[src/rtl/latch_output_monitor.sv]
// Monitor for the gated SR/D latch outputs: synchronize q1/q2, check complementarity, debounce, count edges.
// Optional macro LATCH_MON_TIMESTAMP_EN stamps each debounced edge with a free-running cycle count.
module latch_output_monitor #(
    parameter int SYNC_STAGES   = 2,
    parameter int STABLE_CYCLES = 4,
    parameter int ERR_CYCLES    = 3,
    parameter int CNT_W         = 16
) (
    input  logic             clk,
    input  logic             reset,
    input  logic             q1_in,
    input  logic             q2_in,
    input  logic             clr,
    output logic             q_stable,
    output logic             q_valid,
    output logic [CNT_W-1:0] rise_cnt,
    output logic [CNT_W-1:0] fall_cnt,
    output logic [CNT_W-1:0] err_cnt,
    output logic             err_invalid,
    output logic [2:0]       state_o,
    output logic [31:0]      last_edge_ts
);

    localparam int STAB_W = $clog2(STABLE_CYCLES + 1);
    localparam int INV_W  = $clog2(ERR_CYCLES + 1);

    localparam logic [STAB_W-1:0] STAB_ONE = STAB_W'(1);
    localparam logic [STAB_W-1:0] STAB_MAX = STAB_W'(STABLE_CYCLES);
    localparam logic [INV_W-1:0]  INV_ONE  = INV_W'(1);
    localparam logic [INV_W-1:0]  INV_MAX  = INV_W'(ERR_CYCLES);
    localparam logic [CNT_W-1:0]  CNT_ONE  = CNT_W'(1);
    localparam logic [CNT_W-1:0]  CNT_MAX  = {CNT_W{1'b1}};

    typedef enum logic [2:0] {
        ST_LOW     = 3'd0,
        ST_RISING  = 3'd1,
        ST_HIGH    = 3'd2,
        ST_FALLING = 3'd3,
        ST_INVALID = 3'd4
    } state_t;

    // Synchronizer chains; reset values mirror the latch's own reset state (q1=0, q2=1).
    logic [SYNC_STAGES-1:0] sync1_q, sync1_d;
    logic [SYNC_STAGES-1:0] sync2_q, sync2_d;
    logic                   s1, s2, valid;

    state_t            state_q, state_d;
    logic [STAB_W-1:0] stab_q, stab_d, stab_inc;
    logic [INV_W-1:0]  inv_q, inv_d, inv_inc;
    logic              q_stable_q, q_stable_d;
    logic              q_valid_q, q_valid_d;
    logic [CNT_W-1:0]  rise_q, rise_d;
    logic [CNT_W-1:0]  fall_q, fall_d;
    logic [CNT_W-1:0]  err_q, err_d;
    logic              err_inv_q, err_inv_d;

    logic rise_ev, fall_ev, err_ev;
    logic start_edge, enter_inv;

    assign s1       = sync1_q[SYNC_STAGES-1];
    assign s2       = sync2_q[SYNC_STAGES-1];
    assign valid    = s1 ^ s2;
    assign stab_inc = stab_q + STAB_ONE;
    assign inv_inc  = inv_q + INV_ONE;

    always_comb begin
        sync1_d = {sync1_q[SYNC_STAGES-2:0], q1_in};
        sync2_d = {sync2_q[SYNC_STAGES-2:0], q2_in};
    end

    always_comb begin
        // NOTE: every signal written here gets a default first, so no path through the case infers a latch.
        state_d    = state_q;
        stab_d     = stab_q;
        inv_d      = inv_q;
        q_stable_d = q_stable_q;
        q_valid_d  = valid;
        rise_ev    = 1'b0;
        fall_ev    = 1'b0;
        err_ev     = 1'b0;
        start_edge = 1'b0;
        enter_inv  = 1'b0;

        case (state_q)
            ST_LOW: begin
                if (!valid)  enter_inv  = 1'b1;
                else if (s1) start_edge = 1'b1;
            end
            ST_HIGH: begin
                if (!valid)   enter_inv  = 1'b1;
                else if (!s1) start_edge = 1'b1;
            end
            ST_RISING: begin
                if (!valid) begin
                    enter_inv = 1'b1;
                end else if (s1) begin
                    if (stab_inc == STAB_MAX) begin
                        state_d    = ST_HIGH;
                        q_stable_d = 1'b1;
                        rise_ev    = 1'b1;
                        stab_d     = '0;
                    end else begin
                        stab_d = stab_inc;
                    end
                end else begin
                    state_d = ST_LOW;
                    stab_d  = '0;
                end
            end
            ST_FALLING: begin
                if (!valid) begin
                    enter_inv = 1'b1;
                end else if (!s1) begin
                    if (stab_inc == STAB_MAX) begin
                        state_d    = ST_LOW;
                        q_stable_d = 1'b0;
                        fall_ev    = 1'b1;
                        stab_d     = '0;
                    end else begin
                        stab_d = stab_inc;
                    end
                end else begin
                    state_d = ST_HIGH;
                    stab_d  = '0;
                end
            end
            ST_INVALID: begin
                if (!valid) begin
                    // inv_q parks at the threshold so the error fires once per episode
                    if (inv_q != INV_MAX) begin
                        inv_d  = inv_inc;
                        err_ev = (inv_inc == INV_MAX);
                    end
                end else begin
                    inv_d = '0;
                    if (s1 == q_stable_q) state_d = q_stable_q ? ST_HIGH : ST_LOW;
                    else                  start_edge = 1'b1;
                end
            end
            default: state_d = ST_LOW;
        endcase

        // A new differing value either opens a debounce window or, with a one-cycle window, is taken at once.
        if (start_edge) begin
            if (STAB_MAX == STAB_ONE) begin
                state_d    = s1 ? ST_HIGH : ST_LOW;
                q_stable_d = s1;
                rise_ev    = s1;
                fall_ev    = !s1;
                stab_d     = '0;
            end else begin
                state_d = s1 ? ST_RISING : ST_FALLING;
                stab_d  = STAB_ONE;
            end
        end

        if (enter_inv) begin
            state_d = ST_INVALID;
            inv_d   = INV_ONE;
            stab_d  = '0;
            err_ev  = (INV_ONE == INV_MAX);
        end
    end

    // Status counters: clr dominates any same-cycle increment or error set.
    always_comb begin
        rise_d    = rise_q;
        fall_d    = fall_q;
        err_d     = err_q;
        err_inv_d = err_inv_q;
        if (clr) begin
            rise_d    = '0;
            fall_d    = '0;
            err_d     = '0;
            err_inv_d = 1'b0;
        end else begin
            if (rise_ev && rise_q != CNT_MAX) rise_d = rise_q + CNT_ONE;
            if (fall_ev && fall_q != CNT_MAX) fall_d = fall_q + CNT_ONE;
            if (err_ev  && err_q  != CNT_MAX) err_d  = err_q + CNT_ONE;
            if (err_ev)                       err_inv_d = 1'b1;
        end
    end

    always_ff @(posedge clk or negedge reset) begin
        // NOTE: sequential state uses non-blocking assignments so every flop samples pre-edge values.
        if (!reset) begin
            sync1_q    <= '0;
            sync2_q    <= '1;
            state_q    <= ST_LOW;
            stab_q     <= '0;
            inv_q      <= '0;
            q_stable_q <= 1'b0;
            q_valid_q  <= 1'b1;
            rise_q     <= '0;
            fall_q     <= '0;
            err_q      <= '0;
            err_inv_q  <= 1'b0;
        end else begin
            sync1_q    <= sync1_d;
            sync2_q    <= sync2_d;
            state_q    <= state_d;
            stab_q     <= stab_d;
            inv_q      <= inv_d;
            q_stable_q <= q_stable_d;
            q_valid_q  <= q_valid_d;
            rise_q     <= rise_d;
            fall_q     <= fall_d;
            err_q      <= err_d;
            err_inv_q  <= err_inv_d;
        end
    end

`ifdef LATCH_MON_TIMESTAMP_EN
    logic [31:0] ts_q, ts_d;
    logic [31:0] last_ts_q, last_ts_d;

    // Stamp on every accepted edge, even when the edge counter is saturated or being cleared.
    always_comb begin
        ts_d      = ts_q + 32'd1;
        last_ts_d = (rise_ev || fall_ev) ? ts_q : last_ts_q;
    end

    always_ff @(posedge clk or negedge reset) begin
        if (!reset) begin
            ts_q      <= '0;
            last_ts_q <= '0;
        end else begin
            ts_q      <= ts_d;
            last_ts_q <= last_ts_d;
        end
    end

    assign last_edge_ts = last_ts_q;
`else
    assign last_edge_ts = 32'd0;
`endif

    assign q_stable    = q_stable_q;
    assign q_valid     = q_valid_q;
    assign rise_cnt    = rise_q;
    assign fall_cnt    = fall_q;
    assign err_cnt     = err_q;
    assign err_invalid = err_inv_q;
    assign state_o     = state_q;

endmodule

[config.mk]
export PLATFORM = ihp-sg13g2
export DESIGN_NAME = latch_output_monitor
export DESIGN_NICKNAME = d
export VERILOG_FILES = /design/src/rtl/latch_output_monitor.sv
export SDC_FILE = /design/constraint.sdc
export NUM_CORES = 1
export LEC_CHECK = 0
export ABC_AREA = 0
export ABC_CLOCK_PERIOD_IN_PS = 3250
export BUFFER_PORTS_ARGS = -buffer_cell sg13g2_buf_2
export CELL_PAD_IN_SITES_DETAIL_PLACEMENT = 1
export CELL_PAD_IN_SITES_GLOBAL_PLACEMENT = 2
export CORE_ASPECT_RATIO = 0.7
export CORE_MARGIN = 22
export CORE_UTILIZATION = 31
export CTS_CLUSTER_SIZE = 7
export DETAILED_ROUTE_END_ITERATION = 8
export PLACE_DENSITY = 0.72
export SKIP_LAST_GASP = 1
export SYNTH_ARGS = -nofsm -noshare
export SYNTH_HDL_FRONTEND = slang
export SYNTH_SLANG_ARGS = --single-unit
[constraint.sdc]
create_clock -name clk -period 3.25 [get_ports clk]
set_clock_uncertainty 0.1 [all_clocks]
set_input_delay 0.325 -clock clk [delete_from_list [all_inputs] [get_ports clk]]
set_output_delay 0.325 -clock clk [all_outputs]
set_load 0.01 [all_outputs]
### Word level (Yosys, flattened, before mapping)

Index checks and enable logic that the tools add are counted.

* bits in registers: 63

* bitwise logic cells: 1
* reductions and logical operators: 18
* $add $sub $neg: 5
* equality and inequality tests: 24
* multiplexer cells: 60

Operators with widths (number)
* 2-to-1 mux 16 bit: 6
* 2-to-1 mux 3 bit: 17
* adder 16 x 1 -> 16 bit, second input constant: 3
* inequality test 16 bit, second input constant: 3
* 2-to-1 mux 1 bit: 27
* inequality test 4 bit, second input constant: 4
* inequality test 2 bit, second input constant: 7
* AND reduction 7 bit: 2
* 2-to-1 mux 2 bit: 6
* one-hot mux 3 bit (4 select lines): 1
* nonzero test 2 bit: 6
* inequality test 5 bit, second input constant: 2
* equality test 3 x 2 -> 1 bit, second input constant: 2
* equality test 3 bit, second input constant: 2
* one-hot mux 3 bit (2 select lines): 1
* nonzero test 4 bit: 1
* OR reduction 4 bit: 1
* adder 3 x 1 -> 3 bit, second input constant: 1
* equality test 3 x 1 -> 1 bit, second input constant: 1
* logical AND 1 bit: 3
* zero test 3 bit: 1
* inequality test 3 x 1 -> 1 bit, second input constant: 1
* one-hot mux 1 bit (3 select lines): 1
* AND reduction 3 bit: 1
* 8 further kinds: 8

### Longest topological paths before layout

Gate-level depths: netlist of the first run.

* depth after elaboration: 9
* gate-level depth with buffers: 7
* gate-level depth less buffers: 5

### Worst setup path before layout of the first run

Ideal clock, no wire load.

* path type: reg-to-reg
* from: reg sync2_q[1]
* to: reg err_q[12] (netlist: err_cnt[12])
* period minus slack after synthesis: 1389 ps
* setup slack: 1861 ps
* library setup time: 126 ps
* data arrival time: 1163 ps
* cell stages (with the launch flop): 7
* buffers on the path: 1
* required time: 3024 ps
* cell sequence: dfrbpq_1 > xnor2_1 > nor4_2 > nand3_1 > buf_4 > or3_1 > a21oi_1

* word-level cells in the longest chain between the ends: 6
* elaborated cells on any way between the ends: 8
* those cells by class: 5 x mux; 1 x bitwise; 2 x reduce/logical

RTL lines
* start, declared: line 44 `logic [SYNC_STAGES-1:0] sync2_q, sync2_d;`
* start signal, assigned: line 200 `sync2_q <= sync2_d;`
* bitwise XOR 1 bit (*): line 62 `assign valid = s1 ^ s2;`
* 2-to-1 mux 1 bit (on tied branches) (2 in series)
* 2-to-1 mux 1 bit (*): line 157 `if (enter_inv) begin`
* logical AND 1 bit (*): line 179 `if (err_ev && err_q != CNT_MAX) err_d = err_q + CNT_ONE;`
* nonzero test 2 bit (no source line) (*)
* end signal, assigned: line 208 `err_q <= err_d;`
* end, declared: line 54 `logic [CNT_W-1:0] err_q, err_d;`

Mark *: on every way between the ends. The rest lies on a longest branch, timed or not.
A chain may end at the register's enable or synchronous reset.

### Worst setup path after layout of the first run

Ends and elaborated chain as after synthesis.

==> impl_metrics.xml, run 1 <==
<?xml version="1.0" encoding="UTF-8"?>
<metrics>
  <group name="sta">
    <metric name="timing.final.hold_violations" unit="">0</metric>
    <metric name="unrepaired_setup_endpoints_after_global_routing" unit="">false</metric>
    <metric name="setup-violations-final" unit="">0</metric>
    <metric name="drv_fanout" unit="">1</metric>
    <metric name="max_slew_violation_total_from_the_final_report" unit="">0</metric>
    <metric name="layout_min_cycle_time" unit="ns">1.83</metric>
    <metric name="timing.final.crit_share" unit="">0.563</metric>
    <metric name="postLayoutSetupSlackWorst" unit="ns">1.42</metric>
    <metric name="tightest_slew" unit="ns">0.420</metric>
    <metric name="finalSetupTns" unit="ns">0</metric>
    <metric name="timing.fmax" unit="MHz">546</metric>
    <metric name="slew_headroom" unit="">0.833</metric>
    <metric name="whs" unit="ns">0.0431</metric>
  </group>
  <group name="power_and_ir_drop">
    <metric name="p_leak" unit="nW">768</metric>
    <metric name="total_power_consumption_of_the_routed_design" unit="mW">2.34</metric>
    <metric name="p_per_area" unit="nW/um^2">306</metric>
    <metric name="power.ir.vdd_worst" unit="uV">3610</metric>
  </group>
  <group name="critical_path">
    <metric name="critical_path_required" unit="ns">3.31</metric>
    <metric name="start_kind" unit="">flip-flop</metric>
    <metric name="timing.setup.critical_path_class" unit="">flip-flop to flip-flop</metric>
    <metric name="timing.critical_path.arrival" unit="ns">1.89</metric>
    <metric name="crit_path_end_kind" unit="">flip-flop</metric>
    <metric name="crit_fanout" unit="">8</metric>
  </group>
  <group name="yosys">
    <metric name="netlist-cell-type-count" unit="">31</metric>
    <metric name="post_synthesis_cell_area" unit="sq um">6300</metric>
    <metric name="postSynthCellCount" unit="">400</metric>
    <metric name="ys.flop_type" unit="">dfrbpq_1</metric>
    <metric name="synth.yosys.seq_area_share" unit="">0.490</metric>
    <metric name="synth_area_per_cell" unit="sq um">15.7</metric>
    <metric name="number_of_synthesized_register_bits" unit="">63</metric>
    <metric name="synth_top_area_cell" unit="">dfrbpq_1</metric>
    <metric name="post-synth-top-area-fraction" unit="">0.490</metric>
    <metric name="ys.warnings.count" unit="">1</metric>
    <metric name="synth.top_cells.by_area" unit="">dfrbpq_1 (49%), buf_1 (5.0%), nor2_1 (4.4%)</metric>
  </group>
  <group name="routing">
    <metric name="routed-via-count" unit="">2954</metric>
    <metric name="drt-pass1-iter-count" unit="">4</metric>
    <metric name="totalWireLength" unit="um">14300</metric>
    <metric name="wl_per_cell" unit="um">29.3</metric>
    <metric name="drt_first_iter_violations" unit="">105</metric>
    <metric name="remaining_drc_errors" unit="">0</metric>
    <metric name="route.detailed.vias_per_inst" unit="">6.08</metric>
    <metric name="drtAntennaViolNets" unit="">0</metric>
  </group>
  <group name="layout">
    <metric name="drive_gt1_frac" unit="">0.160</metric>
    <metric name="filler_cell_count" unit="">1401</metric>
    <metric name="layout.nets" unit="">492</metric>
    <metric name="regArea" unit="sq um">3090</metric>
    <metric name="area_growth_from_synthesis_to_layout" unit="%">21.4</metric>
    <metric name="finish.cell_count_without_fillers" unit="">486</metric>
    <metric name="multi_input_comb_area" unit="sq um">2740</metric>
    <metric name="antenna-diode-count" unit="">0</metric>
  </group>
  <group name="global_routing">
    <metric name="via_count_of_the_first_global_routing_pass" unit="">3199</metric>
    <metric name="grt_antenna_before_repair" unit="">0</metric>
    <metric name="grt_first_pass_wirelength" unit="um">22000</metric>
    <metric name="gr-total-overflow" unit="">0</metric>
    <metric name="grt_max_degree" unit="">17</metric>
    <metric name="grt_usage" unit="">0.0558</metric>
  </group>
  <group name="die">
    <metric name="tap-cell-count" unit="">0</metric>
    <metric name="placeableCoreArea" unit="sq um">19900</metric>
    <metric name="die_area" unit="sq um">35000</metric>
    <metric name="io_pins" unit="">91</metric>
    <metric name="die-width" unit="um">214</metric>
    <metric name="floorplan.initialDensity" unit="">0.316</metric>
    <metric name="die_height" unit="um">163</metric>
    <metric name="core.rowCount" unit="">31</metric>
  </group>
  <group name="run_status">
    <metric name="failed_checks" unit="">max-fanout violations</metric>
    <metric name="status" unit="">finished with violations</metric>
  </group>
  <group name="clocking">
    <metric name="cts_tree" unit="">built</metric>
    <metric name="ctsHtreeMaxLevel" unit="">4</metric>
    <metric name="cts.root.buffer_cell" unit="">buf_8</metric>
    <metric name="clock_latency" unit="ns">0.29</metric>
    <metric name="post_cts.resized_instances" unit="">0</metric>
    <metric name="cts_max_path_buffers" unit="">2</metric>
    <metric name="numCtsBuffers" unit="">17</metric>
    <metric name="clk_transition_reported_paths" unit="ns">0.03</metric>
    <metric name="total_number_of_clock_tree_sinks" unit="">63</metric>
  </group>
  <group name="placement">
    <metric name="place_worst_setup_slack" unit="ns">1.43</metric>
    <metric name="total_half_perimeter_wirelength_after_legalization_and_detailed_placement" unit="um">11300</metric>
    <metric name="numPortBuffers" unit="">58</metric>
    <metric name="dp_cells" unit="">467</metric>
    <metric name="gpl.final_weighted_congestion" unit="">0.502</metric>
  </group>
  <group name="flow_run">
    <metric name="max_cap_violations" unit="">0</metric>
  </group>
  <group name="hold_path">
    <metric name="path_type_of_the_worst_min_delay_path" unit="">input pin to flip-flop</metric>
  </group>
</metrics>
-- critical path, cell delays in order, from the launching register on --
cell,delay [ns]
dfrbpq_1,0.25
xnor2_1,0.26
nor4_2,0.26
buf_1,0.21
nand3_1,0.33
or3_1,0.21
a21oi_1,0.07
-- cell usage after synthesis (12+ instances only) --
cell type and number:
buf_1 43, nand4_1 17, nor3_1 13, nand2_1 18, nand3_1 17, nor2_1 38
inv_1 21, dfrbpq_1 63, a21oi_1 28, xnor2_1 12, o21ai_1 24, and2_1 12
-- area by class of cell --
class	count	area share
inverter	21	0.0150
multi-input combinational	269	0.358
clock inverter	1	0.000712
timing repair buffer	83	0.0938
sequential	63	0.404
tie	32	0.0304
clock buffer	17	0.0981
-- worst paths after layout --
check	from	to	slack, ns	cells after the start
max reg2reg	sync2_q[1]$_DFF_PN1_	err_cnt[12]$_DFFE_PN0P_	1.42	6
min reg2reg	sync2_q[0]$_DFF_PN1_	sync2_q[1]$_DFF_PN1_	0.09	0
min in group asynchronous	reset	rise_cnt[12]$_DFFE_PN0P_	0.13	1
min	q2_in	sync2_q[0]$_DFF_PN1_	0.04	2
max	sync2_q[1]$_DFF_PN1_	err_cnt[12]$_DFFE_PN0P_	1.42	6
max in group asynchronous	reset	state_o[0]$_DFFE_PN0P_	2.17	4
-- where the power goes --
part | switching [mW] | internal, mW
clock network | 0.278 | 0.736
logic | 0.126 | 0.0670
registers | 0.0317 | 1.10
-- flip-flops by register name (all words and copies together), names as in the netlist --
| name | count |
|---|---|
| err_cnt | 16 |
| q_valid | 1 |
| rise_cnt | 16 |
| err_invalid | 1 |
| sync1_q | 2 |
| q_stable | 1 |
| inv_q | 2 |
| fall_cnt | 16 |
| stab_q | 3 |
| sync2_q | 2 |
| state_o | 3 |
-- layer usage --
metal   GRT usage  up-vias  wire length, um
Metal4          0        0               10
Metal2      0.136     1396             7820
Metal3     0.0920        2             6420
Metal5          0        -                0
Metal1          -     1556                -
-- layout by cell type, fill, tap and decap left out, drive strengths merged --
| master | instances |
|---|---|
| a21o | 2 |
| a21oi | 28 |
| a221oi | 4 |
| a22oi | 5 |
| and2 | 12 |
| and3 | 7 |
| and4 | 11 |
| buf | 99 |
| dfrbpq | 63 |
| dlygate4sd3 | 1 |
| inv | 22 |
| mux2 | 4 |
| nand2 | 18 |
| nand2b | 8 |
| nand3 | 17 |
| nand3b | 4 |
| nand4 | 17 |
| nor2 | 39 |
| nor2b | 6 |
| nor3 | 13 |
| nor4 | 12 |
| o21ai | 24 |
| or2 | 8 |
| or3 | 8 |
| or4 | 2 |
| tielo | 32 |
| xnor2 | 12 |
| xor2 | 8 |
-- cells by family (layout without fill, tap and decap cells) --
kind of cell / count (synthesis) / count (layout) / synth area share
flip-flops: 63 / 63 / 0.490
multiplexers: 4 / 4 / 0.0115
XOR/XNOR: 20 / 20 / 0.0461
AO/OA/AOI/OAI: 63 / 63 / 0.0968
AND/OR/NAND/NOR: 182 / 182 / 0.280
other: 1 / 32 / 0.00115
buffers and inverters: 67 / 122 / 0.0738
-- stage by stage --
stage	utilization	instance area [sq um]
5_1_grt	0.384	7640
6_report	0.384	7640
3_5_place_dp	0.345	6870
2_1_floorplan	-	6520
4_1_cts	0.383	7630
3_3_place_gp	0.345	6870
-- timing repair --
action / in CTS / in global routing
hold buffers: 0 / 1
setup buffers: 0 / 0
endpoints found under the hold margin: 0 / 1
(Power assumes the default switching activity.)
==> inputs of run 2 (changes only) <==
Settings changed: ABC_CLOCK_PERIOD_IN_PS 3250 to 1630, PLACE_DENSITY 0.72 to 0.75.
Clock period 3.25 ns to 1.63 ns, I/O delays scaled along.
==> run 2 against run 1 <==
Compared with the run above: the flow still finishes with violations (max-fanout violations); maximum frequency grew 23%; critical endpoint is now err_cnt[5]$_DFFE_PN0P_; sequential share of layout area decreased by 0.96 points; hold slack worse by 0.00098 ns; die area stayed put.
==> impl_metrics.xml, run 2 (same netlist as run 1, synthesis figures left out) <==
<?xml version="1.0" encoding="UTF-8"?>
<metrics>
  <group name="critical_path">
    <metric name="crit_end" unit="">err_cnt[5]$_DFFE_PN0P_</metric>
    <metric name="timing.critical_path.arrival" unit="ns">1.55</metric>
    <metric name="crit_fanout" unit="">8</metric>
    <metric name="timing.critical_path.cells" unit="">and4_1 &gt; nand4_1 &gt; o21ai_1 &gt; buf_1 &gt; inv_1 &gt; a221oi_1</metric>
    <metric name="critical_path_required" unit="ns">1.68</metric>
    <metric name="rr_startpoint" unit="">err_cnt[0]$_DFFE_PN0P_</metric>
    <metric name="crit_path_start" unit="">err_cnt[0]$_DFFE_PN0P_</metric>
    <metric name="slowest_delay" unit="ns">0.24</metric>
    <metric name="worst_setup_slack_for_register_to_register_paths" unit="ns">0.14</metric>
    <metric name="rr_worst_depth" unit="">6</metric>
    <metric name="crit-reg2reg-capture" unit="">err_cnt[5]$_DFFE_PN0P_</metric>
    <metric name="timing.setup.critical_path_class" unit="">flip-flop to flip-flop</metric>
    <metric name="start_kind" unit="">flip-flop</metric>
    <metric name="crit_path_end_kind" unit="">flip-flop</metric>
    <metric name="crit_path_slowest_cell" unit="">and4_1</metric>
  </group>
  <group name="power_and_ir_drop">
    <metric name="p_leak" unit="nW">755</metric>
    <metric name="total_power_consumption_of_the_routed_design" unit="mW">4.69</metric>
    <metric name="p_per_area" unit="nW/um^2">599</metric>
    <metric name="power.ir.vdd_worst" unit="uV">4420</metric>
  </group>
  <group name="placement">
    <metric name="numPortBuffers" unit="">58</metric>
    <metric name="total_half_perimeter_wirelength_after_legalization_and_detailed_placement" unit="um">11700</metric>
    <metric name="dpl-instance-area" unit="sq um">7010</metric>
    <metric name="gpl.final_weighted_congestion" unit="">0.505</metric>
  </group>
  <group name="routing">
    <metric name="drtAntennaViolNets" unit="">0</metric>
    <metric name="wl_metal4" unit="um">75</metric>
    <metric name="route.detailed.vias_per_inst" unit="">6.10</metric>
    <metric name="highest_layer" unit="">Metal4</metric>
    <metric name="drt-pass1-iter-count" unit="">4</metric>
    <metric name="totalWireLength" unit="um">14800</metric>
    <metric name="drt_first_iter_violations" unit="">140</metric>
    <metric name="metal3WireLength" unit="um">6740</metric>
    <metric name="wl_per_cell" unit="um">29.2</metric>
    <metric name="remaining_drc_errors" unit="">0</metric>
    <metric name="routed-via-count" unit="">3091</metric>
    <metric name="wire_length_on_metal2" unit="um">7960</metric>
  </group>
  <group name="sta">
    <metric name="setup-violations-final" unit="">0</metric>
    <metric name="timing.fmax" unit="MHz">669</metric>
    <metric name="timing.final.crit_share" unit="">0.917</metric>
    <metric name="drv_fanout" unit="">1</metric>
    <metric name="slew_headroom" unit="">0.879</metric>
    <metric name="finalSetupTns" unit="ns">0</metric>
    <metric name="tightest_slew" unit="ns">0.302</metric>
    <metric name="layout_min_cycle_time" unit="ns">1.49</metric>
    <metric name="timing.final.hold_violations" unit="">0</metric>
    <metric name="whs" unit="ns">0.0421</metric>
    <metric name="unrepaired_setup_endpoints_after_global_routing" unit="">false</metric>
    <metric name="max_slew_violation_total_from_the_final_report" unit="">0</metric>
  </group>
  <group name="flow_run">
    <metric name="max_cap_violations" unit="">0</metric>
  </group>
  <group name="layout">
    <metric name="antenna-diode-count" unit="">0</metric>
    <metric name="final_util" unit="">0.393</metric>
    <metric name="most_common_library_cell_in_the_layout_ignoring_fill_and_taps" unit="">dfrbpq_1</metric>
    <metric name="filler_cell_count" unit="">1409</metric>
    <metric name="area_growth_from_synthesis_to_layout" unit="%">24.4</metric>
    <metric name="drive_gt1_frac" unit="">0.162</metric>
    <metric name="mostFrequentLayoutCells" unit="">dfrbpq_1 (63), buf_2 (61), buf_1 (40), nor2_1 (38), tielo (32)</metric>
    <metric name="layout.nets" unit="">513</metric>
    <metric name="finish.instance_area" unit="sq um">7830</metric>
  </group>
  <group name="hold_path">
    <metric name="path_type_of_the_worst_min_delay_path" unit="">input pin to async pin</metric>
  </group>
  <group name="run_status">
    <metric name="failed_checks" unit="">max-fanout violations</metric>
    <metric name="status" unit="">finished with violations</metric>
  </group>
  <group name="global_routing">
    <metric name="via_count_of_the_first_global_routing_pass" unit="">3409</metric>
    <metric name="grt_usage" unit="">0.0586</metric>
    <metric name="grt_antenna_before_repair" unit="">0</metric>
    <metric name="grt_max_degree" unit="">17</metric>
    <metric name="grt_first_pass_wirelength" unit="um">23100</metric>
    <metric name="gr-total-overflow" unit="">0</metric>
  </group>
  <group name="die">
    <metric name="die-width" unit="um">214</metric>
    <metric name="floorplan.initialDensity" unit="">0.316</metric>
    <metric name="placeableCoreArea" unit="sq um">19900</metric>
    <metric name="core.rowCount" unit="">31</metric>
    <metric name="die_area" unit="sq um">35000</metric>
    <metric name="die_height" unit="um">163</metric>
    <metric name="tap-cell-count" unit="">0</metric>
    <metric name="io_pins" unit="">91</metric>
  </group>
  <group name="clocking">
    <metric name="clock_latency" unit="ns">0.31</metric>
    <metric name="total_number_of_clock_tree_sinks" unit="">63</metric>
    <metric name="number_of_buffers_inserted_to_repair_setup_after_cts" unit="">0</metric>
    <metric name="cts_max_path_buffers" unit="">2</metric>
    <metric name="clk_transition_reported_paths" unit="ns">0.03</metric>
    <metric name="ctsHtreeMaxLevel" unit="">4</metric>
    <metric name="numCtsBuffers" unit="">17</metric>
    <metric name="cts.root.buffer_cell" unit="">buf_8</metric>
    <metric name="cts_tree" unit="">built</metric>
  </group>
</metrics>
-- run 2: cell types whose count changed in the layout (fill, tap and decap cells not counted) --
cell	previous run	this run
nor4_2	2	3
buf_1	24	40
buf_2	58	61
dlygate4sd3_1	1	3
nor4_1	10	9
-- run 2: what timing repair did --
| item | 4_1_cts | 5_1_grt |
|---|---|---|
| hold endpoints to repair | 4 | 0 |
| gates resized for setup | 0 | 1 |
| hold buffers | 3 | 0 |
| endpoints found under the setup margin | 0 | 1 |
-- run 2: final cells by class --
type                    instances  area (sq um)  area share
tie cells                      32           232      0.0297
inverters                      21           114      0.0146
multi-input cells             269          2750       0.351
clock inverters                 1          5.44    0.000695
repair buffers                104           893       0.114
flip-flops and latches         63          3090       0.394
clock buffers                  17           749      0.0957
-- run 2: stage by stage --
stage,worst slack [ns],std cells
CTS,0.111,507
detailed placement,0.125,486
global route,0.00524,507
floorplan,0.241,431
global placement,0.174,486
finish,0.135,507
-- run 2: report_power, final --
part           total (mW)  internal (mW)  switching (mW)
combinational       0.410          0.143           0.267
clock                2.03           1.47           0.558
sequential           2.25           2.19          0.0568
total                4.69           3.81           0.882
-- run 2: worst max-delay path: cells and delay by family, from the launching register on --
family | cells | cell delay (ns)
AO/OA/AOI/OAI | 2 | 0.30
AND/OR/NAND/NOR | 2 | 0.43
flip-flops | 1 | 0.23
buffers and inverters | 2 | 0.28
-- run 2: layer usage --
metal,up-vias,track usage
Metal2,1471,0.142
Metal1,1604,-
Metal5,-,0
Metal3,16,0.0976
Metal4,0,0
-- run 2: how the worst min path moves through the flow --
| stage | startpoint | end |
|---|---|---|
| 6_report | reset | rise_cnt[13]$_DFFE_PN0P_ |
| 5_1_grt | reset | rise_cnt[13]$_DFFE_PN0P_ |
| 4_1_cts | reset | rise_cnt[13]$_DFFE_PN0P_ |
| 3_5_place_dp | sync1_q[0]$_DFF_PN0_ | sync1_q[1]$_DFF_PN0_ |
| 3_3_place_gp | sync1_q[0]$_DFF_PN0_ | sync1_q[1]$_DFF_PN0_ |
| 2_1_floorplan | sync1_q[0]$_DFF_PN0_ | sync1_q[1]$_DFF_PN0_ |
==> inputs of run 3 (changes only) <==
Settings changed: CTS_BUF_LIST from default to sg13g2_buf_2 sg13g2_buf_4 sg13g2_buf_8.
==> run 3 against run 2 <==
Compared with the run above: the run still ends with max-fanout violations unresolved; core utilization shrank 1.8 points; worst setup slack lost 0.0036 ns; power shrank 18%; design area shrank 4.6%; combinational power is essentially flat; global-route usage is essentially flat; hold slack gained 0.052 ns; final cell count is the same; first-iteration DRC count grew 3.6%; sequential share of layout area grew 1.9 points; sequential power is essentially flat; critical path type unchanged; largest power group unchanged.
==> impl_metrics.xml, run 3 (same netlist as run 1, synthesis figures left out) <==
<?xml version="1.0" encoding="UTF-8"?>
<metrics>
  <group name="clocking">
    <metric name="clock_latency" unit="ns">0.23</metric>
    <metric name="post_cts.resized_instances" unit="">0</metric>
    <metric name="total_number_of_clock_tree_sinks" unit="">63</metric>
    <metric name="cts.root.buffer_cell" unit="">buf_8</metric>
    <metric name="clk_transition_reported_paths" unit="ns">0.03</metric>
    <metric name="numCtsBuffers" unit="">17</metric>
    <metric name="cts_max_path_buffers" unit="">2</metric>
    <metric name="ctsHtreeMaxLevel" unit="">4</metric>
    <metric name="cts_tree" unit="">built</metric>
  </group>
  <group name="critical_path">
    <metric name="crit_fanout" unit="">8</metric>
    <metric name="timing.setup.critical_path_class" unit="">flip-flop to flip-flop</metric>
    <metric name="worst_path_top_cell_family_by_delay" unit="">simple AND/OR/NAND/NOR gates</metric>
    <metric name="start_kind" unit="">flip-flop</metric>
    <metric name="crit_path_slowest_cell" unit="">and4_1</metric>
    <metric name="timing.critical_path.cells" unit="">and4_1 &gt; nand4_1 &gt; o21ai_1 &gt; buf_1 &gt; inv_1 &gt; a221oi_1</metric>
    <metric name="critical_path_required" unit="ns">1.60</metric>
    <metric name="cp_buf_inv_count" unit="">2</metric>
    <metric name="crit_path_end_kind" unit="">flip-flop</metric>
    <metric name="slowest_delay" unit="ns">0.24</metric>
    <metric name="timing.critical_path.arrival" unit="ns">1.47</metric>
  </group>
  <group name="sta">
    <metric name="tightest_slew" unit="ns">0.397</metric>
    <metric name="slew_headroom" unit="">0.841</metric>
    <metric name="max_slew_violation_total_from_the_final_report" unit="">0</metric>
    <metric name="setup-violations-final" unit="">0</metric>
    <metric name="timing.fmax" unit="MHz">667</metric>
    <metric name="timing.final.hold_violations" unit="">0</metric>
    <metric name="unrepaired_setup_endpoints_after_global_routing" unit="">false</metric>
    <metric name="drv_fanout" unit="">1</metric>
    <metric name="finalSetupTns" unit="ns">0</metric>
    <metric name="layout_min_cycle_time" unit="ns">1.50</metric>
    <metric name="timing.final.crit_share" unit="">0.919</metric>
  </group>
  <group name="die">
    <metric name="tap-cell-count" unit="">0</metric>
    <metric name="core.rowCount" unit="">31</metric>
    <metric name="die_height" unit="um">163</metric>
    <metric name="die-width" unit="um">214</metric>
    <metric name="placeableCoreArea" unit="sq um">19900</metric>
    <metric name="die_area" unit="sq um">35000</metric>
    <metric name="floorplan.initialDensity" unit="">0.316</metric>
    <metric name="io_pins" unit="">91</metric>
  </group>
  <group name="run_status">
    <metric name="status" unit="">finished with violations</metric>
    <metric name="failed_checks" unit="">max-fanout violations</metric>
  </group>
  <group name="power_and_ir_drop">
    <metric name="power.ir.vdd_worst" unit="uV">4120</metric>
    <metric name="p_leak" unit="nW">766</metric>
    <metric name="p_per_area" unit="nW/um^2">516</metric>
  </group>
  <group name="hold_path">
    <metric name="path_type_of_the_worst_min_delay_path" unit="">flip-flop to flip-flop</metric>
  </group>
  <group name="global_routing">
    <metric name="grt_max_degree" unit="">17</metric>
    <metric name="via_count_of_the_first_global_routing_pass" unit="">3427</metric>
    <metric name="grt_first_pass_wirelength" unit="um">23200</metric>
    <metric name="grt_usage" unit="">0.0583</metric>
    <metric name="grt_antenna_before_repair" unit="">0</metric>
    <metric name="gr-total-overflow" unit="">0</metric>
  </group>
  <group name="routing">
    <metric name="drtAntennaViolNets" unit="">0</metric>
    <metric name="drt-pass1-iter-count" unit="">4</metric>
    <metric name="remaining_drc_errors" unit="">0</metric>
    <metric name="totalWireLength" unit="um">14800</metric>
    <metric name="wl_per_cell" unit="um">29.1</metric>
    <metric name="drt_first_iter_violations" unit="">145</metric>
    <metric name="routed-via-count" unit="">3090</metric>
    <metric name="route.detailed.vias_per_inst" unit="">6.09</metric>
  </group>
  <group name="layout">
    <metric name="layout.nets" unit="">513</metric>
    <metric name="most_common_library_cell_in_the_layout_ignoring_fill_and_taps" unit="">dfrbpq_1</metric>
    <metric name="drive_gt1_frac" unit="">0.160</metric>
    <metric name="antenna-diode-count" unit="">0</metric>
    <metric name="mostFrequentLayoutCells" unit="">dfrbpq_1 (63), buf_2 (61), buf_1 (40), nor2_1 (38), tielo (32)</metric>
    <metric name="area_growth_from_synthesis_to_layout" unit="%">18.6</metric>
    <metric name="final_util" unit="">0.375</metric>
  </group>
  <group name="placement">
    <metric name="gpl.final_weighted_congestion" unit="">0.505</metric>
    <metric name="numPortBuffers" unit="">58</metric>
    <metric name="total_half_perimeter_wirelength_after_legalization_and_detailed_placement" unit="um">11700</metric>
  </group>
  <group name="flow_run">
    <metric name="max_cap_violations" unit="">0</metric>
  </group>
</metrics>
## run 3: final timing paths
kind                                             to                    from  slack (ns)  cells past startpoint
max                          err_cnt[5]$_DFFE_PN0P_  err_cnt[0]$_DFFE_PN0P_        0.13                      6
min                            sync1_q[1]$_DFF_PN0_    sync1_q[0]$_DFF_PN0_        0.09                      0
max reg2reg                  err_cnt[5]$_DFFE_PN0P_  err_cnt[0]$_DFFE_PN0P_        0.13                      6
min reg2reg                    sync1_q[1]$_DFF_PN0_    sync1_q[0]$_DFF_PN0_        0.09                      0
max in group asynchronous    err_cnt[1]$_DFFE_PN0P_                   reset        0.85                      3
min in group asynchronous  rise_cnt[13]$_DFFE_PN0P_                   reset        0.10                      1
## run 3: final cells by class
cell class / instances / area, sq um
Clock buffer: 17 / 401
Clock inverter: 1 / 5.44
Fill cell: 1438 / 12400
Inverter: 21 / 114
Multi-Input combinational cell: 269 / 2740
Sequential cell: 63 / 3090
Tie cell: 32 / 232
Timing Repair Buffer: 104 / 893
## run 3: routing by layer
layer   GRT usage  routed length, um  vias up
Metal1          -                  -     1603
Metal2      0.140               8040     1475
Metal3     0.0980               6700       12
Metal4          0                 26        0
Metal5          0                  0        -
## run 3: what timing repair did
action                                 CTS  global route
hold buffers                             3             0
endpoints found under the hold margin    4             0
setup endpoints to repair                0             0
setup buffers                            0             0
## run 3: worst reg2reg max path, stage by stage (launching register included)
cell,delay (ns)
dfrbpq_1,0.23
and4_1,0.24
nand4_1,0.19
o21ai_1,0.12
buf_1,0.19
inv_1,0.08
a221oi_1,0.18
## run 3: power breakdown
| group | internal (mW) | switching (mW) | total, mW |
|---|---|---|---|
| clock | 0.758 | 0.433 | 1.19 |
| combinational | 0.143 | 0.265 | 0.408 |
| sequential | 2.19 | 0.0565 | 2.25 |
| total | 3.10 | 0.755 | 3.85 |
## run 3: metrics by stage
step | hold WS, ns | total power [mW] | cell area [sq um] | std cells | worst slack [ns]
6_report | 0.0939 | 3.85 | 7470 | 507 | 0.132
3_3_place_gp | 0.0864 | 2.66 | 7010 | 486 | 0.174
4_1_cts | 0.0946 | 3.88 | 7470 | 507 | 0.105
5_1_grt | 0.0903 | 4.00 | 7470 | 507 | 0.00580
3_5_place_dp | 0.0870 | 2.67 | 7010 | 486 | 0.125
2_1_floorplan | 0.0836 | 2.53 | 6520 | 431 | 0.241
